[src/rtl/rv32i_pkg.sv]
// Shared RV32I front-end definitions: canonical NOP, fetch-state encoding and
// the default reset vector used by the fetch stage.
package rv32i_pkg;

   localparam logic [31:0] NOP_INSTR        = 32'h0000_0013;
   localparam logic [31:0] DEFAULT_RESET_PC = 32'h0000_0000;
   localparam logic [31:0] PC_STEP          = 32'd4;

   typedef enum logic [1:0] {
      FS_BOOT = 2'd0,
      FS_RUN  = 2'd1,
      FS_TRAP = 2'd2
   } fetch_state_t;

   typedef enum logic [1:0] {
      PC_SEL_RESET    = 2'd0,
      PC_SEL_REDIRECT = 2'd1,
      PC_SEL_HOLD     = 2'd2,
      PC_SEL_SEQ      = 2'd3
   } pc_sel_t;

   function automatic logic [31:0] word_align(input logic [31:0] addr);
      return {addr[31:2], 2'b00};
   endfunction

   function automatic logic is_misaligned(input logic [31:0] addr);
      return addr[1:0] != 2'b00;
   endfunction

endpackage

[src/rtl/pc_next_mux.sv]
// Combinational next-fetch-address selection for the IF stage; holds no state.
// Redirects beat stalls, and TRAP parks the fetch address until a redirect.
module pc_next_mux
   import rv32i_pkg::*;
#(
   parameter logic [31:0] RESET_PC = DEFAULT_RESET_PC
) (
   input  logic         rst,
   input  fetch_state_t state,
   input  logic         stall,
   input  logic         redirect_valid,
   input  logic [31:0]  redirect_pc,
   input  logic [31:0]  cur_pc,
   output logic [31:0]  next_pc
);

   pc_sel_t sel;

   always_comb begin
      sel = PC_SEL_SEQ;
      if (rst || state == FS_BOOT) begin
         sel = PC_SEL_RESET;
      end else if (redirect_valid) begin
         sel = PC_SEL_REDIRECT;
      end else if (stall || state == FS_TRAP) begin
         sel = PC_SEL_HOLD;
      end
   end

   always_comb begin
      next_pc = cur_pc + PC_STEP;
      case (sel)
         PC_SEL_RESET:    next_pc = RESET_PC;
         PC_SEL_REDIRECT: next_pc = word_align(redirect_pc);
         PC_SEL_HOLD:     next_pc = cur_pc;
         default:         next_pc = cur_pc + PC_STEP;
      endcase
   end

endmodule

[src/rtl/if_stage.sv]
// Instruction fetch stage: drives a synchronous instruction memory and fills
// the IF/ID pipeline register, handling stalls, redirects and misaligned traps.
module if_stage
   import rv32i_pkg::*;
#(
   parameter logic [31:0] RESET_PC = DEFAULT_RESET_PC
) (
   input  logic        clk,
   input  logic        rst,
   output logic [31:0] imem_addr,
   input  logic [31:0] imem_rdata,
   input  logic        stall,
   input  logic        redirect_valid,
   input  logic [31:0] redirect_pc,
   output logic [31:0] if_id_instr,
   output logic [31:0] if_id_pc,
   output logic        if_id_valid,
   output logic        if_id_misaligned
);

   fetch_state_t state;
   logic [31:0]  cur_pc;
   logic         rvalid;
   logic         mis_pend;
   logic [31:0]  mis_pc;

   pc_next_mux #(
      .RESET_PC(RESET_PC)
   ) u_pc_next_mux (
      .rst            (rst),
      .state          (state),
      .stall          (stall),
      .redirect_valid (redirect_valid),
      .redirect_pc    (redirect_pc),
      .cur_pc         (cur_pc),
      .next_pc        (imem_addr)
   );

   always_ff @(posedge clk) begin
      if (rst) begin
         state            <= FS_BOOT;
         cur_pc           <= RESET_PC;
         rvalid           <= 1'b0;
         mis_pend         <= 1'b0;
         mis_pc           <= RESET_PC;
         if_id_instr      <= NOP_INSTR;
         if_id_pc         <= RESET_PC;
         if_id_valid      <= 1'b0;
         if_id_misaligned <= 1'b0;
      end else begin
         // cur_pc always tracks the address whose word arrives next cycle.
         cur_pc <= imem_addr;
         case (state)
            FS_BOOT: begin
               rvalid           <= 1'b1;
               state            <= FS_RUN;
               mis_pend         <= 1'b0;
               if_id_instr      <= imem_rdata;
               if_id_pc         <= cur_pc;
               if_id_valid      <= 1'b0;
               if_id_misaligned <= 1'b0;
            end
            default: begin
               if (redirect_valid) begin
                  if_id_instr      <= NOP_INSTR;
                  if_id_valid      <= 1'b0;
                  if_id_misaligned <= 1'b0;
                  if (is_misaligned(redirect_pc)) begin
                     state    <= FS_TRAP;
                     mis_pend <= 1'b1;
                     mis_pc   <= redirect_pc;
                  end else begin
                     state    <= FS_RUN;
                     mis_pend <= 1'b0;
                  end
               end else if (!stall) begin
                  if (state == FS_TRAP) begin
                     // One exception entry carrying the faulting target, then bubbles.
                     if_id_instr      <= NOP_INSTR;
                     if_id_valid      <= mis_pend;
                     if_id_misaligned <= mis_pend;
                     if (mis_pend) begin
                        if_id_pc <= mis_pc;
                     end
                     mis_pend <= 1'b0;
                  end else begin
                     if_id_instr      <= imem_rdata;
                     if_id_pc         <= cur_pc;
                     if_id_valid      <= rvalid;
                     if_id_misaligned <= 1'b0;
                  end
               end
            end
         endcase
      end
   end

endmodule

[config.mk]
export PLATFORM = asap7
export DESIGN_NAME = if_stage
export DESIGN_NICKNAME = d
export VERILOG_FILES = /design/src/rtl/rv32i_pkg.sv /design/src/rtl/pc_next_mux.sv /design/src/rtl/if_stage.sv
export SDC_FILE = /design/constraint.sdc
export NUM_CORES = 1
export LEC_CHECK = 0
export BUFFER_PORTS_ARGS = -buffer_cell BUFx2_ASAP7_75t_R
export CAP_MARGIN = 20
export CORE_MARGIN = 1
export CORE_UTILIZATION = 40
export CORNER = TC
export CTS_BUF_LIST = BUFx4_ASAP7_75t_R
export DETAILED_ROUTE_END_ITERATION = 12
export PLACE_DENSITY = 0.65
export RECOVER_POWER = 100
export SLEW_MARGIN = 40
export SYNTH_ARGS = -nofsm -noshare
export SYNTH_HDL_FRONTEND = slang
export SYNTH_HIERARCHICAL = 1
export SYNTH_MINIMUM_KEEP_SIZE = 0
export SYNTH_SLANG_ARGS = --single-unit
[constraint.sdc]
# times in ps, capacitances in fF
create_clock -name clk -period 350 [get_ports clk]
set_input_delay 0 -clock clk [delete_from_list [all_inputs] [get_ports clk]]
set_output_delay 0 -clock clk [all_outputs]
set_load 1 [all_outputs]
### Yosys cells after proc, flatten, opt, wreduce, memory -nomap -nowiden

Index checks and enable logic that the tools add are counted.

* flip-flop bits (word level): 134
* bits of input ports: 68
* output and inout port bits: 98

* add/sub/neg operators: 1
* equality and inequality tests: 8
* multiplexer cells: 22
* bitwise operators: 1
* reductions and logical operators: 12

Operators with widths (number)
* 32-bit two-way mux: 9
* 32-bit case mux with 3 select lines: 1
* 32-bit by 3-bit adder with 32-bit output, second input constant: 1
* 1-bit two-way mux: 9
* 2-bit two-way mux: 3
* 2-bit by 1-bit != test with 1-bit output, second input constant: 3
* 3-bit AND reduction: 2
* 2-bit nonzero test: 3
* 2-bit == test, second input constant: 2
* 2-bit logical NOT: 2
* 3-bit by 1-bit != test with 1-bit output, second input constant: 1
* 3-bit by 2-bit != test with 1-bit output, second input constant: 1
* 3-bit OR reduction: 1
* 2-bit by 1-bit == test with 1-bit output, second input constant: 1
* 1-bit logical OR: 2
* 2-bit AND reduction: 1
* 2-bit OR reduction: 1
* 1-bit inverter: 1

### Longest topological paths before layout

Gate-level depths: netlist of the first run.

* depth after elaboration: 7
* gate-level depth with buffers: 11

### By module

The synthesis of the first run kept the hierarchy.

Modules (own cells, without submodules)
* if_stage: instances 1, cells each 632, area an instance 80.861 sq um, sequential area each 39.074 sq um
* pc_next_mux: instances 1, cells each 193, area an instance 18.969 sq um, sequential area each 0.000 sq um

### Least setup slack after synthesis of the first run

No wires, ideal clock.

* path kind: register -> register
* from: register state[0]
* to: register cur_pc[19]
* setup time: 17.2 ps
* arrival time: 348.3 ps
* data required time: 332.8 ps
* setup slack: -15.5 ps
* cell stages (with the launch flop): 12
* buffers on the path: 5
* clock period less this slack: 365.5 ps
* cells stage by stage: DFFHQNx1 -> BUFx3 -> BUFx3 -> INVx1 -> INVx1 -> OR4x1 -> BUFx6f -> BUFx2 -> BUFx2 -> OAI21x1 -> AO21x1 -> AND2x2

* longest elaborated chain between the ends: 7
* elaborated cells between the ends (all ways): 11
* classes of those cells: eq/ne (3); mux (4); reduce/logical (4)

Ends and longest elaborated chain
* start, declared: RTL line if_stage.sv:21 `fetch_state_t state;`
* start signal, assigned: RTL line if_stage.sv:41 `state <= FS_BOOT;`
* start signal, assigned: RTL line if_stage.sv:56 `state <= FS_RUN;`
* start signal, assigned: RTL line if_stage.sv:69 `state <= FS_TRAP;`
* 2-bit == test: RTL line pc_next_mux.sv:25 `end else if (stall || state == FS_TRAP) begin`
* 1-bit logical OR: RTL line pc_next_mux.sv:25
* 1-bit two-way mux: RTL line pc_next_mux.sv:25
* 2-bit two-way mux: RTL line pc_next_mux.sv:23 `end else if (redirect_valid) begin`
* 2-bit two-way mux *: RTL line pc_next_mux.sv:21 `if (rst || state == FS_BOOT) begin`
* 2-bit == test (tied with other cells): RTL line pc_next_mux.sv:32 `case (sel)`
* 32-bit case mux with 3 select lines *: RTL line pc_next_mux.sv:32
* named net imem_addr[19]: RTL line if_stage.sv:10 `output logic [31:0] imem_addr,`
* end signal, assigned: RTL line if_stage.sv:52 `cur_pc <= imem_addr;`
* end, declared: RTL line if_stage.sv:22 `logic [31:0] cur_pc;`

Mark *: on every way through the listed nets, which the timed path passes. The rest lies on a longest branch.
A chain may end at the register's enable or synchronous reset.

### Final worst setup path of the first run

* from: register cur_pc[2]
* to: output imem_addr[9]

* longest elaborated chain between the ends: 2

Ends and longest elaborated chain (RTL line)
* 32-bit by 3-bit adder with 32-bit output
* 32-bit case mux with 3 select lines: pc_next_mux.sv:32
* end, declared: if_stage.sv:10

Every way passes these cells.

==> qor.csv, run 1 <==
metric,value,unit
final setup fails,3,
CTS Buf Count,17,
CP max stage delay,51,ps
Syn Inst Count,825,
CP Max Fanout,6,
Crit path buffers/inverters,4,
async set-reset flop share out of synthesis,0,%
CP Launch Type,flip-flop,
peak supply drop,2.789,mV
first-iteration detailed-routing DRC count,185,
Die Y,17.80,um
Initial Util,40.43,%
RSZ-0062 raised after global routing,true,
Max-Cap Viols,0,
slowest CP cell,DFFHQNx1,
Seq cells post-synth,134,
Layout area overhead,37.67,%
Hold Path Sink,cur_pc[2],
die width,17.80,um
global route overflow,0,
IO Pins,166,
final hold vios,0,
Multi-input gate area,49.53,um2
top cell type by total area after synthesis,DFFHQNx1,
worst flop-to-flop path endpoint,if_id_instr[17],
pin count of the biggest net entering global routing,56,
H-Tree Depth,4,
die area,316.7,um2
# clock sinks,134,
Lkg Pwr,143.4,nW
CTS tree,built,
top cells by area in the synthesized netlist,"DFFHQNx1 39%, AND2x2 8.9%, OA211x2 7.8%, AO21x1 7.5%, INVx1 7.1%",
DR pass1 iterations,4,
Antenna Violating Nets Remaining,0,
DRC violations left,0,
Slew HR,56.27,%
layout net count,1302,
Routed WL per cell,2.090,um
worst skew pair latency,75,ps
worst path required time,350,ps
GRT Total Usage,10.33,%
fraction of layout cells with a size suffix above 1,60.27,%
Core Box Area,246.9,um2
Clock Root Buffer,BUFx4,
syn_area_per_cell,0.1210,um2
FP Rows,58,
kind of critical path,reg -> out,
r2r setup slk,9,ps
Critical Path AT,352,ps
Synth top cells by count,"162 x INVx1, 134 x DFFHQNx1, 101 x AND2x2",
vias,9385,
Final period util,100.5,%
start of the worst register-to-register path,state[0],
"worst slack, placed",36.15,ps
Vias/cell,6.891,
Clock Tree Buf Depth,2,
power per cell area,7679,nW/um2
first-pass GRT wire length,4.247,mm
Clock transition at path regs,23,ps
post-synth top area share,39.14,%
Cell variety after synth,32,
worst-path cell chain,INVx1 > AND4x2 > BUFx6f > BUFx4f > AND3x4 > AO21x1 > NAND2x1 > AO221x1 > BUFx2,
skew final,4.985,ps
Tmin final,351.6,ps
"Cell Area, Synth",99.83,um2
Crit. End Element,output port,
Main synth FF type,DFFHQNx1,
post-synthesis sequential area ratio,39.14,%
outcome,"finished, violations left",
gpl congestion,0.5644,
kind of cell adding the most delay to the critical path,simple AND/OR/NAND/NOR gates,
slew at the pin with the worst max-slew slack,139.9,ps
Syn Nets,893,
fillers,1333,
worst hold path type,in -> reg,
Register Area,39.07,um2
"Slew Viols, Final",0,
most common cell in the synthesized netlist,INVx1,
total power,1.055,mW
setup ws final,-1.576,ps
HPWL Detailed,1.815,mm
worst hold start,redirect_pc[2],
failing checks,negative setup slack,
fmax,2844,MHz
diode count,0,
"Warnings, synthesis",33,
I/O Buffers,165,
Hold Path Stages,5,
DRT Wirelength,2.847,mm
R2R cell count,8,
vias in the first global route,8360,
## layout by cell type, fill, tap and decap left out, drive strengths merged
master  count
OAI21      16
AOI21       4
XOR2        5
AND3       18
OR4         1
OR2         2
AO32       19
AO22       34
OR3         5
BUF       468
AO21       86
AO221       8
NOR2        6
NAND2      10
AND5        4
AO222       2
DFFHQN    134
INV       176
OA211      68
OA21       42
AND4       30
AOI211      3
AND2      105
## sequential cells by signal (all words and copies together) (netlist names)
name              count
mis_pend              1
rvalid                1
if_id_valid           1
state                 2
mis_pc               32
if_id_pc             32
cur_pc               32
if_id_misaligned      1
if_id_instr          32
## through the flow
stage	hold WS [ps]	cell area (um2)	util, %	setup TNS, ps	cells
6_report	3.445	137.4	55.66	-3.363	1362
5_1_grt	0.4584	137.4	55.66	-147.7	1362
4_1_cts	1.581	134.2	54.33	-15.42	1336
3_5_place_dp	27.20	112.5	45.56	0	1071
3_3_place_gp	26.73	112.5	45.56	0	1071
2_1_floorplan	-5.291	99.95	-	0	825
## worst reg2reg max path, stage delays in order, from the launching register on
cell      delay (ps)
DFFHQNx1          59
BUFx3             24
BUFx6f            31
NAND2x1           53
AND3x1            34
BUFx3             37
AO22x1            56
BUFx2             20
AND2x2            18
## routing by layer
layer	track usage (%)	routed length, um
M7	0	0
M3	20.54	1349
M6	0	0
M2	24.13	1086
M4	2.945	307
M5	2.830	104
## power by group
group          total [mW]  internal (mW)  switching, mW
clock               0.287          0.108          0.179
combinational       0.271          0.146          0.125
sequential          0.497          0.489        0.00846
total                1.06          0.743          0.313
## how the worst max path moves through the flow
stage | startpoint | endpoint | slack (ps) | cells past startpoint
floorplan | state[0] | cur_pc[18] | 0.4 | 11
global placement | cur_pc[8] | cur_pc[26] | 37 | 7
detailed placement | cur_pc[8] | cur_pc[26] | 36 | 7
CTS | cur_pc[2] | imem_addr[20] | -4 | 8
global route | cur_pc[2] | imem_addr[28] | -12 | 8
finish | cur_pc[2] | imem_addr[9] | -2 | 9
## cell type report
cell class | instances | area share [%]
sequential | 134 | 28.43
timing repair buffer | 450 | 25.51
tap | 116 | 2.461
multi-input combinational | 468 | 36.04
clock inverter | 13 | 0.7532
clock buffer | 18 | 1.337
inverter | 163 | 5.464
## what timing repair did
action | in CTS | in global routing
hold buffers | 207 | 0
endpoints found under the hold margin | 100 | 0
gates resized for setup | 39 | 25
setup buffers | 28 | 21
endpoints found under the setup margin | 27 | 18
cloned | 0 | 3
pin swaps | 18 | 14
## cell families after synthesis
group | synth area share (%)
compound gates | 30.77
buf+inv | 12.33
simple gates | 16.90
flops | 39.14
xor+xnor | 0.8617
No activity file was read; power rests on OpenSTA's default activity.
==> run 2: changes to the inputs <==
Settings changed: SKIP_CTS_REPAIR_TIMING from default to 1.
==> qor.csv, run 2 (same netlist as run 1, synthesis figures left out) <==
metric,value,unit
outcome,"finished, violations left",
failing checks,negative setup slack,
"worst slack, placed",36.15,ps
CP Launch Type,flip-flop,
Core Box Area,246.9,um2
CTS tree,built,
GRT Total Usage,9.433,%
die width,17.80,um
Lkg Pwr,140.0,nW
fillers,1347,
Routed WL per cell,2.119,um
FP Rows,58,
fraction of layout cells with a size suffix above 1,58.93,%
Tmin final,363.1,ps
Register Area,39.07,um2
Initial Util,40.43,%
Final period util,103.7,%
layout net count,1288,
final setup fails,40,
IO Pins,166,
peak supply drop,2.753,mV
DR pass1 iterations,4,
Worst Setup SP,cur_pc[4],
Max-Cap Viols,0,
vias in the first global route,7068,
"Slew Viols, Final",0,
Crit. End Element,output port,
first-iteration detailed-routing DRC count,260,
Clock transition at path regs,24,ps
"most common cell after layout, fill and taps aside",BUFx2,
skew final,5.161,ps
worst path required time,350,ps
HPWL Detailed,1.815,mm
DP Area,112.5,um2
CP Max Fanout,7,
slew at the pin with the worst max-slew slack,159.1,ps
start of the worst register-to-register path,state[0],
global route overflow,0,
worst hold path type,in -> reg,
gpl congestion,0.5644,
kind of critical path,reg -> out,
Antenna Violating Nets Remaining,0,
pin count of the biggest net entering global routing,56,
first-pass GRT wire length,3.820,mm
# clock sinks,134,
CTS Buf Count,17,
Layout area overhead,35.88,%
Clock Root Buffer,BUFx4,
DP Cell Count,1071,
final hold vios,0,
H-Tree Depth,4,
diode count,0,
worst skew pair latency,75,ps
Hold Path Stages,5,
setup ws final,-13.12,ps
total power,1.052,mW
Clock Tree Buf Depth,2,
vias,9337,
Vias/cell,6.927,
worst hold start,redirect_pc[21],
I/O Buffers,165,
fin area,135.7,um2
"commonest cells after routing, fill and taps aside","367 x BUFx2, 144 x INVx1, 134 x DFFHQNx1",
power per cell area,7752,nW/um2
R2R cell count,8,
DRC violations left,0,
die area,316.7,um2
final std cells w/o fill,1348,
Die Y,17.80,um
DRT Wirelength,2.856,mm
Slew HR,50.27,%
Multi-input gate area,49.15,um2
RSZ-0062 raised after global routing,true,
fmax,2754,MHz
Critical Path AT,363,ps
==> run 2: report_power, final <==
group          total [mW]  switching (mW)  internal (mW)
registers           0.497         0.00834          0.489
logic               0.268           0.125          0.143
clock network       0.286           0.179          0.108
total                1.05           0.312          0.740
==> run 2: per-stage QoR <==
step,utilization [%],setup TNS (ps),hold WS (ps)
floorplan,-,0,-5.291
global placement,45.56,0,26.73
detailed placement,45.56,0,27.20
CTS,46.72,-678.0,-55.69
global route,54.94,-778.1,0.4749
finish,54.94,-213.0,4.094
==> run 2: layout make-up <==
type	instances	area share [%]
clock inverters	13	0.7631
inverters	163	5.471
multi-input cells	468	36.23
well taps	116	2.494
clock buffers	18	1.354
repair buffers	436	24.88
flip-flops and latches	134	28.80
==> run 2: final timing paths <==
path	end	slack [ps]
setup / recovery	imem_addr[20]	-13
setup reg to reg	if_id_instr[19]	-7
hold / removal	cur_pc[21]	4
hold reg to reg	if_id_instr[0]	69
==> run 2: layer usage <==
layer  share of wire [%]  vias to the layer above  routed length, um  track usage (%)
M7                     0                        -                  0                0
M6                     0                        0                  0                0
M5                   3.9                        0                111            3.537
M4                    11                      155                313            2.945
M3                    47                      726               1341            16.98
M2                    38                     4866               1088            23.08
M1                     -                     3590                  -                -
==> run 2: worst max-delay path, cell delays in order (launching register included) <==
cell and delay, ps:
DFFHQNx1 55, INVx2 17, AND4x2 45, BUFx6f 22, AND3x2 40, AND3x2 38, AO32x1 26, AO21x1 22
BUFx2 22
==> run 3: changes to the inputs <==
Settings changed: BUFFER_PORTS_ARGS -buffer_cell BUFx2_ASAP7_75t_R to default, DONT_BUFFER_PORTS from default to 1, PLACE_DENSITY 0.65 to default, RECOVER_POWER 100 to 25.
==> qor.csv, run 3 (same netlist as run 1, synthesis figures left out) <==
metric,value,unit
NetSw,0.3018,mW
kind of critical path,reg -> out,
worst skew pair latency,76,ps
Clock Root Buffer,BUFx4,
CTS Buf Count,17,
Clock transition at path regs,25,ps
first-iteration detailed-routing DRC count,182,
slew at the pin with the worst max-slew slack,136.1,ps
outcome,"finished, violations left",
Core Box Area,246.9,um2
gpl congestion,0.5512,
GRT Total Usage,9.107,%
first-pass GRT wire length,3.657,mm
DRC violations left,0,
Slew HR,57.46,%
Max-Cap Viols,0,
worst path required time,350,ps
final hold slack,-42.90,ps
Register Area,39.07,um2
combinational share of power,22.8,%
RSZ-0062 raised after global routing,true,
Clk pwr share,28.6,%
die width,17.80,um
Multi-input gate area,49.48,um2
setup ws final,-22.07,ps
skew final,5.111,ps
setup_tns,-144.8,ps
Switching Fraction,29.54,%
CP Max Fanout,5,
Tmin final,372.1,ps
Critical Path AT,372,ps
"worst slack, placed",2.821,ps
H-Tree Depth,4,
IO Pins,166,
Final period util,106.3,%
CTS tree,built,
Vias/cell,7.054,
fraction of layout cells with a size suffix above 1,54.06,%
diode count,0,
worst hold path type,in -> reg,
global route overflow,0,
fillers,1298,
pin count of the biggest net entering global routing,76,
Clock Tree Buf Depth,2,
CP Launch Type,flip-flop,
failing checks,"negative hold slack, negative setup slack",
Initial Util,40.43,%
Lkg Pwr,131.4,nW
"most common cell after layout, fill and taps aside",BUFx2,
DR pass1 iterations,4,
internal power,0.7196,mW
"Slew Viols, Final",0,
Antenna Violating Nets Remaining,0,
HPWL Detailed,1.740,mm
Routed WL per cell,2.255,um
DRT Wirelength,2.735,mm
I/O Buffers,0,
power per cell area,8015,nW/um2
Flop pwr share,48.7,%
Die Y,17.80,um
layout net count,1153,
Layout area overhead,27.68,%
vias,8556,
# clock sinks,134,
final setup fails,17,
die area,316.7,um2
FP Rows,58,
final hold vios,63,
fmax,2688,MHz
Crit. End Element,output port,
vias in the first global route,6499,
peak supply drop,2.566,mV
"commonest cells after routing, fill and taps aside","203 x BUFx2, 145 x INVx1, 134 x DFFHQNx1",
==> run 3: power by group through the flow <==
stage                     registers (mW)  logic [mW]  clock network [mW]
after global placement             0.516       0.178                   0
after CTS                          0.497       0.179               0.294
after global routing               0.498       0.244               0.306
after floorplan                    0.516       0.162                   0
after detailed placement           0.516       0.178                   0
final                              0.497       0.232               0.292
==> run 3: final cells by class <==
cell class                      instances  share of cell area (%)
Clock buffer                           19                   1.521
Clock inverter                         12                  0.7779
Inverter                              163                   5.811
Multi-Input combinational cell        467                   38.82
Sequential cell                       134                   30.66
Tap cell                              116                   2.654
Timing Repair Buffer                  302                   19.76
==> run 3: final timing paths <==
check | slack (ps) | cells after the start | endpoint | start
worst max-delay path | -22 | 8 | imem_addr[31] | cur_pc[5]
worst min-delay path | -43 | 3 | if_id_instr[30] | imem_rdata[30]
worst max register to register | 11 | 6 | if_id_instr[18] | state[0]
worst min register to register | 72 | 2 | rvalid | rvalid
==> run 3: critical path, cell delays in order (launching register included) <==
cell      delay (ps)
DFFHQNx1          56
INVx2             15
AND4x2            43
BUFx6f            22
AND4x2            43
AND4x1            39
XOR2x1            12
AO222x2           43
BUFx3             21
==> run 3: stage by stage <==
| step | hold WS [ps] | power, mW | utilization [%] | instances | cell area [um2] |
|---|---|---|---|---|---|
| after floorplan | -5.291 | 0.6778 | - | 825 | 99.95 |
| after global placement | -3.532 | 0.6940 | 41.69 | 933 | 102.9 |
| after detailed placement | -3.109 | 0.6941 | 41.69 | 933 | 102.9 |
| after CTS | -87.35 | 0.9691 | 42.88 | 964 | 105.9 |
| after global routing | -46.45 | 1.048 | 51.62 | 1213 | 127.5 |
| final | -42.90 | 1.022 | 51.62 | 1213 | 127.5 |
==> run 3: routing by layer <==
metal	global-route usage (%)	up-vias	routed length [um]
M2	21.25	4492	1048
M1	-	3316	-
M5	3.802	0	106
M4	4.313	120	285
M7	0	-	0
M3	15.81	628	1295
M6	0	0	0
